## config.mk

```make
export PLATFORM = asap7
export DESIGN_NAME = tage_fold_hist
export DESIGN_NICKNAME = d
export VERILOG_FILES = /design/src/rtl/tage_pkg.sv /design/src/rtl/fold_reg.sv /design/src/rtl/tage_fold_hist.sv
export SDC_FILE = /design/constraint.sdc
export NUM_CORES = 1
export LEC_CHECK = 0
export ABC_AREA = 0
export BUFFER_PORTS_ARGS = -buffer_cell BUFx2_ASAP7_75t_R
export CAP_MARGIN = 30
export CORE_MARGIN = 1.5
export CORE_UTILIZATION = 38
export CORNER = BC
export CTS_BUF_LIST = BUFx4_ASAP7_75t_R BUFx8_ASAP7_75t_R
export CTS_CLUSTER_SIZE = 28
export DETAILED_ROUTE_END_ITERATION = 8
export GPL_TIMING_DRIVEN = 0
export PLACE_DENSITY = 0.58
export SLEW_MARGIN = 25
export SYNTH_ARGS = -nofsm -noshare
export SYNTH_HDL_FRONTEND = slang
export SYNTH_SLANG_ARGS = --single-unit
```

## constraint.sdc

```tcl
# times in ps, capacitances in fF
create_clock -name clk -period 160 [get_ports clk]
set_clock_uncertainty 20 [all_clocks]
set_input_delay 8 -clock clk [delete_from_list [all_inputs] [get_ports clk]]
set_output_delay 8 -clock clk [all_outputs]
set_load 0.5 [all_outputs]
```

## src/rtl/tage_pkg.sv

```systemverilog
// Shared TAGE history-folding constants, per-table history lengths and typedefs.
// No logic; consumed by tage_fold_hist and its users.
// No flow control.
package tage_pkg;

    localparam int NUM_TABLES = 4;
    localparam int INDEX_LEN  = 10;
    localparam int TAG_LEN    = 8;

    // Geometric history lengths, shortest table first; each must fit in the global history.
    localparam int H [NUM_TABLES] = '{8, 16, 32, 64};

    typedef logic [INDEX_LEN-1:0] idx_t;
    typedef logic [TAG_LEN-1:0]   tag_t;

    typedef struct packed {
        idx_t               fi;
        tag_t               ft0;
        logic [TAG_LEN-2:0] ft1;
    } fold_state_t;

    function automatic int min_int(input int a, input int b);
        return (a < b) ? a : b;
    endfunction

endpackage

```

## src/rtl/fold_reg.sv

```systemverilog
// One folded-history register: L-bit XOR-fold of the newest H history bits.
// Updates one cycle after a push or load; load takes priority over push.
// No backpressure: a push is accepted every cycle it is presented.
module fold_reg #(
    parameter int L = 8,
    parameter int H = 8
) (
    input  logic         clk,
    input  logic         rst,
    input  logic         we,
    input  logic         taken,
    input  logic         out_bit,
    input  logic         load,
    input  logic [L-1:0] load_dat,
    output logic [L-1:0] fold
);

    // The bit leaving the H-bit window lands at position H mod L after the rotate.
    localparam int POS = H % L;

    logic [L-1:0] fold_nxt;

    always_comb begin
        fold_nxt      = {fold[L-2:0], fold[L-1]};
        fold_nxt[0]   = fold_nxt[0] ^ taken;
        fold_nxt[POS] = fold_nxt[POS] ^ out_bit;
    end

    always_ff @(posedge clk) begin
        if (rst) begin
            fold <= '0;
        end else if (load) begin
            fold <= load_dat;
        end else if (we) begin
            fold <= fold_nxt;
        end
    end

endmodule

```

## src/rtl/tage_fold_hist.sv

```systemverilog
// TAGE global history with per-table folded index/tag hashes and one checkpoint.
// Lookup latency 1 cycle; idx/tag hold when no lookup is presented.
// No backpressure: pushes, lookups and checkpoint operations are accepted every cycle.
module tage_fold_hist #(
    parameter int NUM_TABLES = tage_pkg::NUM_TABLES,
    parameter int GHIST_LEN  = 64,
    parameter int PHIST_LEN  = 16,
    parameter int INDEX_LEN  = tage_pkg::INDEX_LEN,
    parameter int TAG_LEN    = tage_pkg::TAG_LEN
) (
    input  logic                                 clk,
    input  logic                                 rst,
    input  logic                                 we,
    input  logic                                 taken,
    input  logic [PHIST_LEN-1:0]                 phist,
    input  logic                                 lookup_valid,
    input  logic [31:0]                          lookup_pc,
    input  logic                                 ckpt_save,
    input  logic                                 ckpt_restore,
    output logic                                 out_valid,
    output logic [NUM_TABLES-1:0][INDEX_LEN-1:0] idx,
    output logic [NUM_TABLES-1:0][TAG_LEN-1:0]   tag
);

    logic [GHIST_LEN-1:0] ghist, snap_ghist;

    logic [NUM_TABLES-1:0][INDEX_LEN-1:0] fi,  snap_fi;
    logic [NUM_TABLES-1:0][TAG_LEN-1:0]   ft0, snap_ft0;
    logic [NUM_TABLES-1:0][TAG_LEN-2:0]   ft1, snap_ft1;

    logic [NUM_TABLES-1:0][INDEX_LEN-1:0] ph_m;
    logic [NUM_TABLES-1:0][INDEX_LEN-1:0] idx_nxt;
    logic [NUM_TABLES-1:0][TAG_LEN-1:0]   tag_nxt;

    // Bits that never feed a hash.
    logic unused_pc;
    logic unused_ph;
    assign unused_pc = ^{lookup_pc[31:INDEX_LEN+2], lookup_pc[1:0]};
    assign unused_ph = ^phist;

    // Restore wins over both push and save.
    always_ff @(posedge clk) begin
        if (rst) begin
            ghist <= '0;
        end else if (ckpt_restore) begin
            ghist <= snap_ghist;
        end else if (we) begin
            ghist <= {ghist[GHIST_LEN-2:0], taken};
        end
    end

    always_ff @(posedge clk) begin
        if (rst) begin
            snap_ghist <= '0;
            snap_fi    <= '0;
            snap_ft0   <= '0;
            snap_ft1   <= '0;
        end else if (ckpt_save && !ckpt_restore) begin
            snap_ghist <= ghist;
            snap_fi    <= fi;
            snap_ft0   <= ft0;
            snap_ft1   <= ft1;
        end
    end

    for (genvar t = 0; t < NUM_TABLES; t++) begin : g_tbl
        localparam int HT = tage_pkg::H[t];
        localparam int PM = tage_pkg::min_int(HT, PHIST_LEN);

        fold_reg #(.L(INDEX_LEN), .H(HT)) u_fi (
            .clk      (clk),
            .rst      (rst),
            .we       (we),
            .taken    (taken),
            .out_bit  (ghist[HT-1]),
            .load     (ckpt_restore),
            .load_dat (snap_fi[t]),
            .fold     (fi[t])
        );

        fold_reg #(.L(TAG_LEN), .H(HT)) u_ft0 (
            .clk      (clk),
            .rst      (rst),
            .we       (we),
            .taken    (taken),
            .out_bit  (ghist[HT-1]),
            .load     (ckpt_restore),
            .load_dat (snap_ft0[t]),
            .fold     (ft0[t])
        );

        fold_reg #(.L(TAG_LEN-1), .H(HT)) u_ft1 (
            .clk      (clk),
            .rst      (rst),
            .we       (we),
            .taken    (taken),
            .out_bit  (ghist[HT-1]),
            .load     (ckpt_restore),
            .load_dat (snap_ft1[t]),
            .fold     (ft1[t])
        );

        // Short tables only see as much path history as they have global history.
        for (genvar b = 0; b < INDEX_LEN; b++) begin : g_ph
            if (b < PM) begin : g_on
                assign ph_m[t][b] = phist[b];
            end else begin : g_off
                assign ph_m[t][b] = 1'b0;
            end
        end

        assign idx_nxt[t] = lookup_pc[INDEX_LEN+1:2] ^ fi[t] ^ ph_m[t];
        assign tag_nxt[t] = lookup_pc[TAG_LEN+1:2] ^ ft0[t] ^ {ft1[t], 1'b0};
    end

    always_ff @(posedge clk) begin
        if (rst) begin
            out_valid <= 1'b0;
            idx       <= '0;
            tag       <= '0;
        end else begin
            out_valid <= lookup_valid;
            if (lookup_valid) begin
                idx <= idx_nxt;
                tag <= tag_nxt;
            end
        end
    end

endmodule

```

== After elaboration in Yosys (flattened, before gate mapping) ==
Index checks and enable logic that the tools add are counted.
Word-level totals
  bits in registers: 401
  bits in latches: 0
  memory bits (writable): 0
  memory bits (read-only): 0
  input bits: 55
  output and inout bits: 73
  word-level logic and storage cells: 104
  memories: 0
Operators by class
  $add $sub $neg: 0
  multipliers: 0
  divide/modulo/power cells: 0
  order comparisons: 0
  equality and inequality tests: 0
  shift-type cells: 0
  mux-type cells: 26
  bitwise operators: 40
  reduce and logical (&&, ||, !) cells: 3
Operator list (number)
  $mux 64: 2
  $mux 10: 8
  $xor 10x10->10: 7
  $mux 8: 8
  $xor 8x8->8: 8
  $mux 7: 8
  $xor 1x1->1: 24
  $xor 10x8->10: 1
  $reduce_bool 2->1: 1
  $logic_and 1x1->1: 1
  $logic_not 1->1: 1

== Depth between registers and ports, before layout ==
Gate-level depths: netlist of the first run.
  depth after elaboration: 4
  gate-level depth with buffers: 6
  gate-level depth less buffers: 3

== By module ==
From an unflattened synthesis of the first run, not the netlist that was laid out.
Unflattened totals
  cells, all modules: 2541
  area total of the unflattened synthesis: 302.520 um2
Modules (own cells, without submodules)
  tage_fold_hist: times used 1, cells an instance 1839, area each 219.094 um2, seq. area each 87.772 um2
  fold_reg (g_tbl[0].u_ft0 ...): times used 4, cells an instance 55, area each 6.794 um2, seq. area each 2.333 um2
  fold_reg (g_tbl[1].u_fi ...): times used 2, cells an instance 69, area each 7.873 um2, seq. area each 2.916 um2
  fold_reg (g_tbl[0].u_ft1 ...): times used 2, cells an instance 51, area each 5.905 um2, seq. area each 2.041 um2
  fold_reg (g_tbl[0].u_fi): times used 1, cells an instance 70, area each 8.354 um2, seq. area each 2.916 um2
  fold_reg (g_tbl[3].u_fi): times used 1, cells an instance 69, area each 8.106 um2, seq. area each 2.916 um2
  fold_reg (g_tbl[2].u_ft1): times used 1, cells an instance 52, area each 6.269 um2, seq. area each 2.041 um2
  fold_reg (g_tbl[1].u_ft1): times used 1, cells an instance 51, area each 5.963 um2, seq. area each 2.041 um2

== Worst setup path before layout of the first run ==
Ideal clock, no wire load.
  path type: register to register
  from: register g_tbl[1].u_ft1.fold[0]
  to: register tag[9] in the netlist's numbering
  library setup time: 15.0 ps
  arrival time: 105.1 ps
  required time: 125.0 ps
  slack: 19.8 ps
  cell stages (with the launch flop): 4
  buffers on the path: 0
  period minus slack after synthesis: 140.2 ps
  path through: DFFHQNx1 -> XOR2x2 -> AND4x1 -> OR3x1
Between the ends
  word-level cells in the longest chain between the ends: 1
Ends and longest elaborated chain
  from (decl): line fold_reg.sv:15  | output logic [L-1:0] fold
  from (signal assigned): line fold_reg.sv:33  | fold <= load_dat;
  from (signal assigned): line fold_reg.sv:35  | fold <= fold_nxt;
  $xor 8x8->8: line tage_fold_hist.sv:113  | assign tag_nxt[t] = lookup_pc[TAG_LEN+1:2] ^ ft0[t] ^ {ft1[t], 1'b0};
  to (signal assigned): line tage_fold_hist.sv:125  | tag <= tag_nxt;
  to (decl): line tage_fold_hist.sv:22  | output logic [NUM_TABLES-1:0][TAG_LEN-1:0] tag
Every way passes these cells.
A chain may end at the register's enable or synchronous reset.

== Worst setup path in the final report of the first run ==
  from: register tag[23] in the netlist's numbering
  to: output tag[23] in the netlist's numbering
No word-level cell between the ends.

==> impl_metrics.csv, run 1 <==
group,metric,value,unit
timing,post-route-min-period,161,ps
yosys,ys_seq_elements,401,
yosys,synth_ff_type,"DFFHQNx1",
timing,setup_violations,1,
timing,finalSetupTns,-0.746,ps
finish,fin_util,0.433,
global_route,grt_pass1_vias,19700,
global_route,grt_util_m4,0.0231,
cts,cts_buffer_depth,3,
drt,wirelength,7800,µm
yosys,syn_nets,2370,
power,power.leakage,211,nW
timing,slew_viol_final,0,
timing,worst_pin_slew,60.6,ps
critical_path,rr_endpoint,"idx[39]$_SDFFE_PP0P_",
cts,path_clk_slew,12,ps
timing,timing.fmax,6.22,GHz
run,cap_violations,0,
critical_path,r2r_slack,6,ps
cts,ctsHtreeMaxLevel,2,
place,placed_cells,2656,
yosys,synthTopCellsByCount,"408 x INVx1, 401 x DFFHQNx1, 310 x OA211x2",
finish,drive_gt1_frac,0.463,
finish,area_delta_synth_final,12.1,%
critical_path,cpMaxStageDelayCell,"DFFHQNx1",
cts,clk_latency,67,ps
critical_path,cp_data_required_time,132,ps
yosys,yosysTopAreaCell,"DFFHQNx1",
critical_path,critPathKind,"flop to primary output",
drt,vias,21300,
yosys,yosysMostFrequentCell,"INVx1",
floorplanning,row_count,101,
status,failed_checks,"negative setup slack",
floorplanning,die_w,30.6,µm
finish,final_cells,2847,
worst_hold_path,hold_path.class,"input port to flop",
global_route,overflow,0,
critical_path,critPathLaunch,"tag[23]$_SDFFE_PP0P_",
cts,cts_sinks,401,
critical_path,r2r-start,"g_tbl[3].u_fi.fold[9]$_SDFFE_PP0P_",
place,placed_area,304,µm²
drt,viasPerCell,7.48,
timing,post-route-period-util,1.00,
status,status,"finished with violations",
power,vdd_ir_drop_max,9.07,mV
critical_path,cp.arrival,133,ps
critical_path,path_delay_family,"flip-flops",
worst_hold_path,hp-start,"lookup_pc[4]",
yosys,yosysUniqueCellTypes,27,
power,p_per_area,28700,nW/µm²
yosys,synthCells,2315,
yosys,syn_area,290,µm²
drt,dr.pass1.iters,4,
cts,clock_tree.root_cell,"BUFx8",
global_route,grt_max_degree,13,
yosys,ys_seq_area_frac,0.403,
critical_path,worstPathMaxFanout,2,
cts,cts_buffers,47,
timing,fin_ws,-0.746,ps
yosys,ys_async_sr_fraction,0,
yosys,synth.top_cell.area_share,0.403,
global_route,grtUsagem3,0.200,
floorplanning,die_area,939,µm²
critical_path,cpPeakStageDelay,39,ps
critical_path,r2r.worst_path.cells,5,
global_route,grt_first_pass_wirelength,11400,µm
drt,drt_iter0_markers,373,
global_route,grt_usage,0.0971,
finish,diodes,0,
yosys,syn_area_per_cell,0.125,µm²
critical_path,cp_num_buf_inv,2,
floorplanning,num_io_pins,128,
critical_path,endpoint_kind,"primary output",
place,dp_hpwl,5500,µm
floorplanning,start_util,0.386,
global_route,grt-busiest-layer,"M2",
cts,cts_tree,"built",
place,gp_congestion,0.577,
timing,slew_headroom,0.810,
drt,drtAntennaViolNets,0,
critical_path,cp-start-kind,"flop",
worst_hold_path,whs_path_depth,6,
floorplanning,coreArea,752,µm²
timing,finalHoldViolations,0,
critical_path,path_cells,"INVx1 > BUFx3",
place,portBuffers,88,
drt,drt-wirelength-per-cell,2.74,µm
worst_hold_path,holdPathEnd,"tag[2]$_SDFFE_PP0P_",
finish,design_area,326,µm²
global_route,grtUsagem2,0.231,
drt,drc,0,
finish,fin_nets,2617,
floorplanning,die_h,30.6,µm
yosys,synth_warnings,1,
timing,rsz0062_at_grt,"yes",
finish,reg_top3,"ghist: 64 flops, snap_ghist: 64 flops",
yosys,synthTopCellsByArea,"DFFHQNx1 40%, OA211x2 12%, INVx1 6.1%, AO21x1 5.9%, NAND2x1 5.7%",
## area by class of cell
type	instances	area, µm²
fillers	3830	427
multi-input cells	1303	139
flip-flops and latches	401	117
inverters	409	18.0
plain buffers	202	16.9
repair buffers	198	15.6
clock buffers	78	12.0
well taps	253	7.38
clock inverters	3	0.219
## kinds of logic after synthesis
kind of cell | Yosys count | synth area share
and+or+nand+nor | 471 | 0.150
DFF | 401 | 0.403
xor gates and xnor gates | 106 | 0.0585
AOI/OAI and AO/OA | 726 | 0.269
buffers and inverters | 611 | 0.120
## power breakdown
part	leakage (nW)	total (mW)	internal [mW]	switching, mW
combinational	135	1.79	0.950	0.843
sequential	65.1	4.26	4.10	0.163
clock	10.3	3.28	1.89	1.39
total	211	9.33	6.94	2.40
## cells in the final DEF, fill, tap and decap left out
cell type | Yosys | layout
AOI221x1 | 1 | 1
AOI21x1 | 41 | 41
AO221x1 | 3 | 3
OAI22x1 | 1 | 1
AO32x1 | 7 | 7
BUFx6f | 15 | 15
INVx3 | 0 | 1
DFFHQNx1 | 401 | 401
AND4x1 | 28 | 28
NAND2x1 | 190 | 190
OA21x2 | 151 | 151
BUFx4f | 3 | 3
BUFx2 | 131 | 249
AO21x1 | 195 | 195
INVx4 | 0 | 1
OA211x2 | 310 | 310
BUFx4 | 0 | 23
XOR2x2 | 52 | 52
AND3x1 | 12 | 12
INVx1 | 408 | 406
BUFx8 | 0 | 55
INVx2 | 0 | 3
AOI211x1 | 17 | 17
INVx6 | 1 | 1
OR2x2 | 4 | 4
XNOR2x2 | 54 | 54
BUFx3 | 52 | 132
BUFx12f | 1 | 1
NOR2x1 | 6 | 6
OR3x1 | 58 | 58
NOR3x1 | 28 | 28
AND2x2 | 145 | 145
## worst max-delay path by stage
stage | to | slack (ps) | cells past startpoint
5_1_grt | tag[23] | -11 | 2
3_5_place_dp | idx[6]$_SDFFE_PP0P_ | -20 | 6
3_3_place_gp | idx[6]$_SDFFE_PP0P_ | -20 | 6
4_1_cts | tag[7] | -7 | 2
6_report | tag[23] | -0.7 | 2
2_1_floorplan | tag[9]$_SDFFE_PP0P_ | 20 | 3
## worst reg2reg max path, stage by stage (launching register included)
cell and delay [ps]:
DFFHQNx1 41, INVx1 20, XNOR2x2 29, BUFx2 14, AOI21x1 8, BUFx2 14
## routing by layer
| metal | vias up | wire [µm] | part of all wire |
|---|---|---|---|
| M1 | 8088 | - | - |
| M2 | 11800 | 3140 | 0.40 |
| M3 | 1221 | 3790 | 0.49 |
| M4 | 166 | 675 | 0.087 |
| M5 | 3 | 191 | 0.024 |
| M6 | 0 | 5 | 0.00064 |
| M7 | - | 0 | 0 |
## metrics by stage
stage / hold slack [ps] / power (mW) / setup WS [ps]
floorplan: 18.4 / 5.72 / 19.8
global placement: 19.8 / 6.03 / -20.1
detailed placement: 20.1 / 6.04 / -20.4
finish: 5.85 / 9.33 / -0.746
CTS: 0.691 / 9.34 / -7.30
global route: 3.61 / 9.57 / -10.8
## repair_timing
action | in CTS | in global routing
endpoints found under the setup margin | 45 | 68
hold buffers | 98 | 0
setup buffers | 5 | 7
resized for setup | 42 | 28
endpoints found under the hold margin | 361 | 0
Power figures use the tool's default switching activity.
==> run 2, diff against run 1 <==
REMOVE_ABC_BUFFERS = 1   (was not set)
==> run 2 against run 1 <==
The flow still finishes with violations (negative setup slack). Non-clock buffer count shrank 7. Critical path depth is 3 higher. Cell count fell by 0.21%. Via count shrank 0.88%. Hold slack lost 4.1 ps. Largest power group unchanged. Clock power is 2% higher. Count of clock-buffer cells in the layout is the same. Routed wire length decreased by 11%.
==> impl_metrics.csv, run 2 (synthesized netlist as in run 1, its figures left out) <==
group,metric,value,unit
timing,timing.fmax,5.93,GHz
drt,dr.pass1.iters,4,
floorplanning,num_io_pins,128,
floorplanning,die_area,939,µm²
critical_path,worstPathMaxFanout,90,
critical_path,r2r_slack,2,ps
cts,cts_tree,"built",
status,status,"finished with violations",
critical_path,critPathKind,"input port to flop",
power,vdd_ir_drop_max,11.7,mV
power,power.internal,7.07,mW
finish,area_delta_synth_final,14.6,%
power,pwr-share-seq,0.451,
timing,fin_ws,-8.62,ps
timing,slew_viol_final,0,
critical_path,endpoint_kind,"flop",
cts,clk_latency,66,ps
floorplanning,row_count,101,
power,power_switching,2.36,mW
drt,wirelength,6920,µm
power,power.leakage,220,nW
power,p_per_area,28300,nW/µm²
finish,fin_util,0.442,
global_route,grt_first_pass_wirelength,10400,µm
finish,design_area,333,µm²
floorplanning,die_h,30.6,µm
critical_path,cp-start-kind,"input port",
timing,setup_violations,39,
global_route,grt_pass1_vias,19700,
finish,multiInputGateArea,139,µm²
cts,cts_buffers,48,
drt,drt-wirelength-per-cell,2.43,µm
status,failed_checks,"negative setup slack",
cts,ctsHtreeMaxLevel,2,
timing,slew_headroom,0.371,
finish,fin_nets,2614,
timing,finalSetupTns,-131,ps
timing,rsz0062_at_grt,"yes",
timing,worst_pin_slew,201,ps
finish,fill_cells,3699,
global_route,grt_usage,0.0846,
power,switching_share,0.250,
critical_path,cp_data_required_time,200,ps
finish,final_cells,2841,
finish,final_cell_mix,"401 x INVx1, 400 x DFFHQNx1, 310 x OA211x2",
drt,vias,21100,
cts,clock_tree.root_cell,"BUFx8",
finish,seq_area,117,µm²
place,placed_cells,2492,
power,power.share.clock,0.353,
cts,cts_sinks,401,
power,p_comb_frac,0.195,
drt,drc,0,
place,placed_area,297,µm²
cts,cts_buffer_depth,3,
finish,drive_gt1_frac,0.465,
timing,post-route-min-period,169,ps
run,cap_violations,0,
finish,mostFrequentLayoutCell,"INVx1",
drt,viasPerCell,7.43,
global_route,grt_max_degree,108,
drt,drtAntennaViolNets,0,
floorplanning,start_util,0.386,
timing,post-route-period-util,1.05,
power,p_total,9.43,mW
floorplanning,die_w,30.6,µm
critical_path,cp.arrival,208,ps
floorplanning,coreArea,752,µm²
global_route,overflow,0,
finish,reg_top3,"ghist: 64 flops, snap_ghist: 64 flops",
cts,path_clk_slew,11,ps
drt,drt_iter0_markers,533,
place,portBuffers,99,
finish,diodes,0,
place,gp_congestion,0.533,
place,dp_hpwl,3630,µm
worst_hold_path,hold_path.class,"input port to flop",
timing,finalHoldViolations,0,
==> run 2: changes by cell type in the layout (fill, tap and decap cells not counted), moves of 5 or more <==
| cell | previous run | this run |
|---|---|---|
| BUFx6f | 15 | 0 |
| BUFx16f | 0 | 24 |
| BUFx12f | 1 | 7 |
| BUFx8 | 55 | 67 |
| INVx1 | 406 | 401 |
| BUFx3 | 132 | 83 |
| BUFx2 | 249 | 264 |
==> run 2: what timing repair did <==
item / 4_1_cts / 5_1_grt
hold buffers: 234 / 5
pin swaps: 14 / 18
gates cloned: 8 / 8
hold endpoints to repair: 277 / 5
setup buffers: 5 / 13
setup endpoints to repair: 355 / 228
gates resized for setup: 49 / 56
==> run 2: power groups by stage <==
stage | registers (mW) | clock network [mW] | logic, mW
final | 4.26 | 3.33 | 1.84
after global routing | 4.27 | 3.48 | 1.92
after CTS | 4.26 | 3.35 | 1.79
after detailed placement | 4.36 | 0 | 1.60
after global placement | 4.36 | 0 | 1.94
after floorplan | 4.34 | 0 | 1.24
==> run 2: cell type report <==
cell class / count / area share
sequential: 401 / 0.351
clock inverter: 1 / 0.000263
timing repair inverter: 3 / 0.000964
timing repair buffer: 393 / 0.115
inverter: 409 / 0.0556
multi-input combinational: 1303 / 0.417
tap: 253 / 0.0222
clock buffer: 78 / 0.0371
==> run 2: layer usage <==
layer | routed length (µm) | track usage | up-vias
M7 | 0 | 0 | -
M6 | 0 | 0 | 0
M5 | 115 | 0.0123 | 0
M4 | 569 | 0.0154 | 126
M3 | 3360 | 0.175 | 1078
M2 | 2870 | 0.208 | 11800
M1 | - | - | 8079
==> run 2: critical path, cell delays in order <==
cell	delay [ps]
BUFx2	12
BUFx10	18
BUFx16f	25
OA211x2	56
OA21x2	18
==> run 2: path summary, 6_finish.rpt <==
kind | from | to | cells past startpoint
max | we | g_tbl[2].u_fi.fold[7]$_SDFFE_PP0P_ | 5
min | ckpt_restore | g_tbl[0].u_ft0.fold[3]$_SDFFE_PP0P_ | 5
max reg2reg | g_tbl[0].u_ft0.fold[7]$_SDFFE_PP0P_ | tag[7]$_SDFFE_PP0P_ | 5
min reg2reg | snap_ft1[21]$_SDFFE_PP0P_ | g_tbl[3].u_ft1.fold[0]$_SDFFE_PP0P_ | 1
==> run 2: stage by stage <==
step | setup WS (ps) | hold WS (ps)
finish | -8.62 | 1.73
global route | -10.7 | 0.509
CTS | -8.21 | 0.470
detailed placement | -163 | 19.8
global placement | -1278 | 19.5
floorplan | -487 | -17.0
==> run 3, diff against run 2 <==
HOLD_SLACK_MARGIN = 8.0   (was not set)
==> run 3 against run 2 <==
The run still ends with negative setup slack unresolved. Sequential cell count is the same. First-iteration DRC count down 5.8%. Routed wire length grew 8.3%. Critical path depth increased by 3. Cell count increased by 8.2%. Utilization grew 2.2 points. Via count rose by 5.6%. Worst setup slack about the same. Clock power barely moved. Power increased by 1.6%. Combinational power is 8% higher. Largest cell class unchanged. Largest power group unchanged.
==> impl_metrics.csv, run 3 (synthesized netlist as in run 1, its figures left out) <==
group,metric,value,unit
status,status,"finished with violations",
status,failed_checks,"negative setup slack",
global_route,grt_first_pass_wirelength,11200,µm
critical_path,critPathLaunch,"ckpt_save",
timing,worst_pin_slew,185,ps
worst_hold_path,whs_path_depth,8,
cts,path_clk_slew,12,ps
finish,final_cell_mix,"500 x BUFx2, 401 x INVx1, 401 x DFFHQNx1",
floorplanning,die_h,30.6,µm
place,dp_hpwl,3630,µm
cts,cts_buffers,48,
timing,slew_viol_final,0,
power,power_switching,2.42,mW
place,placed_area,297,µm²
finish,diodes,0,
drt,drtAntennaViolNets,0,
drt,wirelength,7490,µm
timing,whs,12.8,ps
critical_path,r2r-start,"g_tbl[2].u_ft0.fold[0]$_SDFFE_PP0P_",
drt,dr.pass1.iters,4,
global_route,overflow,0,
global_route,grt_max_degree,108,
timing,post-route-min-period,169,ps
timing,setup_violations,34,
finish,drive_gt1_frac,0.508,
floorplanning,num_io_pins,128,
cts,cts_tree,"built",
drt,drt_iter0_markers,502,
floorplanning,die_w,30.6,µm
worst_hold_path,hold_path.class,"input port to flop",
critical_path,critPathKind,"input port to flop",
drt,wl_m4,682,µm
drt,m2_length,2940,µm
floorplanning,row_count,101,
worst_hold_path,hp-start,"phist[3]",
finish,area_delta_synth_final,20.3,%
power,vdd_ir_drop_max,11.7,mV
critical_path,endpoint_kind,"flop",
critical_path,cp-start-kind,"input port",
place,gp_congestion,0.533,
timing,slew_headroom,0.423,
place,place_ws,-163,ps
finish,reg_top3,"ghist: 64 flops, snap_ghist: 64 flops",
cts,clock_tree.root_cell,"BUFx8",
drt,routed.top_layer,"M5",
power,power.internal,7.16,mW
power,pwr-share-seq,0.444,
cts,ctsHtreeMaxLevel,2,
global_route,grt_usage,0.0928,
floorplanning,coreArea,752,µm²
worst_hold_path,holdPathEnd,"idx[3]$_SDFFE_PP0P_",
timing,fin_ws,-8.58,ps
critical_path,worstPathMaxFanout,32,
drt,drc,0,
finish,fin_nets,2846,
power,p_per_area,27400,nW/µm²
critical_path,cp.arrival,205,ps
finish,mostFrequentLayoutCell,"BUFx2",
power,p_comb_frac,0.207,
floorplanning,start_util,0.386,
critical_path,r2r_slack,2,ps
power,power.leakage,232,nW
drt,drt-wirelength-per-cell,2.44,µm
cts,cts_sinks,401,
drt,vias,22300,
floorplanning,die_area,939,µm²
finish,design_area,349,µm²
run,cap_violations,0,
power,switching_share,0.253,
critical_path,rr_endpoint,"tag[16]$_SDFFE_PP0P_",
drt,viasPerCell,7.26,
cts,clk_latency,66,ps
power,power.share.clock,0.349,
place,portBuffers,99,
drt,wl_m3,3750,µm
timing,finalHoldViolations,0,
timing,post-route-period-util,1.05,
critical_path,cp_data_required_time,196,ps
global_route,grt_pass1_vias,20900,
critical_path,r2r.worst_path.cells,4,
cts,cts_buffer_depth,3,
timing,timing.fmax,5.93,GHz
timing,rsz0062_at_grt,"yes",
-- run 3: timing repair --
item,4_1_cts,5_1_grt
resized for setup,49,47
setup buffers,5,8
cloned,8,7
hold buffers,476,0
pin swaps,14,23
endpoints found under the setup margin,355,226
hold endpoints to repair,315,0
-- run 3: worst max-delay path by stage --
stage	endpoint	slack, ps	cells after the start
floorplan	g_tbl[0].u_fi.fold[0]$_SDFFE_PP0P_	-487	2
global placement	snap_ft1[23]$_SDFFE_PP0P_	-1278	3
detailed placement	g_tbl[3].u_ft1.fold[4]$_SDFFE_PP0P_	-163	7
CTS	tag[25]	-8	2
global route	tag[9]	-11	2
finish	snap_ft1[25]$_SDFFE_PP0P_	-9	8
-- run 3: critical path: stages --
cell     delay, ps
BUFx2           11
BUFx2           13
BUFx6f          17
NAND2x2         21
BUFx16f         19
BUFx12f         17
BUFx16f         19
OA211x2         30
-- run 3: metrics by stage --
stage	util	TNS, ps	instances	total power, mW
after global placement	0.383	-435223	2465	6.30
after CTS	0.461	-71.6	3060	9.54
after global routing	0.464	-193	3073	9.81
after floorplan	-	-160711	2113	5.57
after detailed placement	0.395	-44111	2492	5.96
final	0.464	-121	3073	9.58
-- run 3: power by group through the flow --
stage	combinational (mW)	sequential (mW)	clock (mW)
after floorplan	1.24	4.34	0
after global placement	1.94	4.36	0
after detailed placement	1.60	4.36	0
after CTS	1.94	4.26	3.35
after global routing	2.06	4.27	3.48
final	1.98	4.26	3.34
-- run 3: layer usage --
metal  up-vias  GRT usage
M1        8543          -
M2       12400      0.219
M3        1196      0.198
M4         133     0.0190
M5           0     0.0126
M6           0          0
M7           -          0
-- run 3: area by class of cell --
type | instances | area (µm²)
fillers | 3747 | 403
multi-input cells | 1303 | 139
flip-flops and latches | 401 | 117
repair buffers | 625 | 55.0
inverters | 409 | 18.5
clock buffers | 78 | 12.3
well taps | 253 | 7.38
repair inverters | 3 | 0.321
clock inverters | 1 | 0.0875
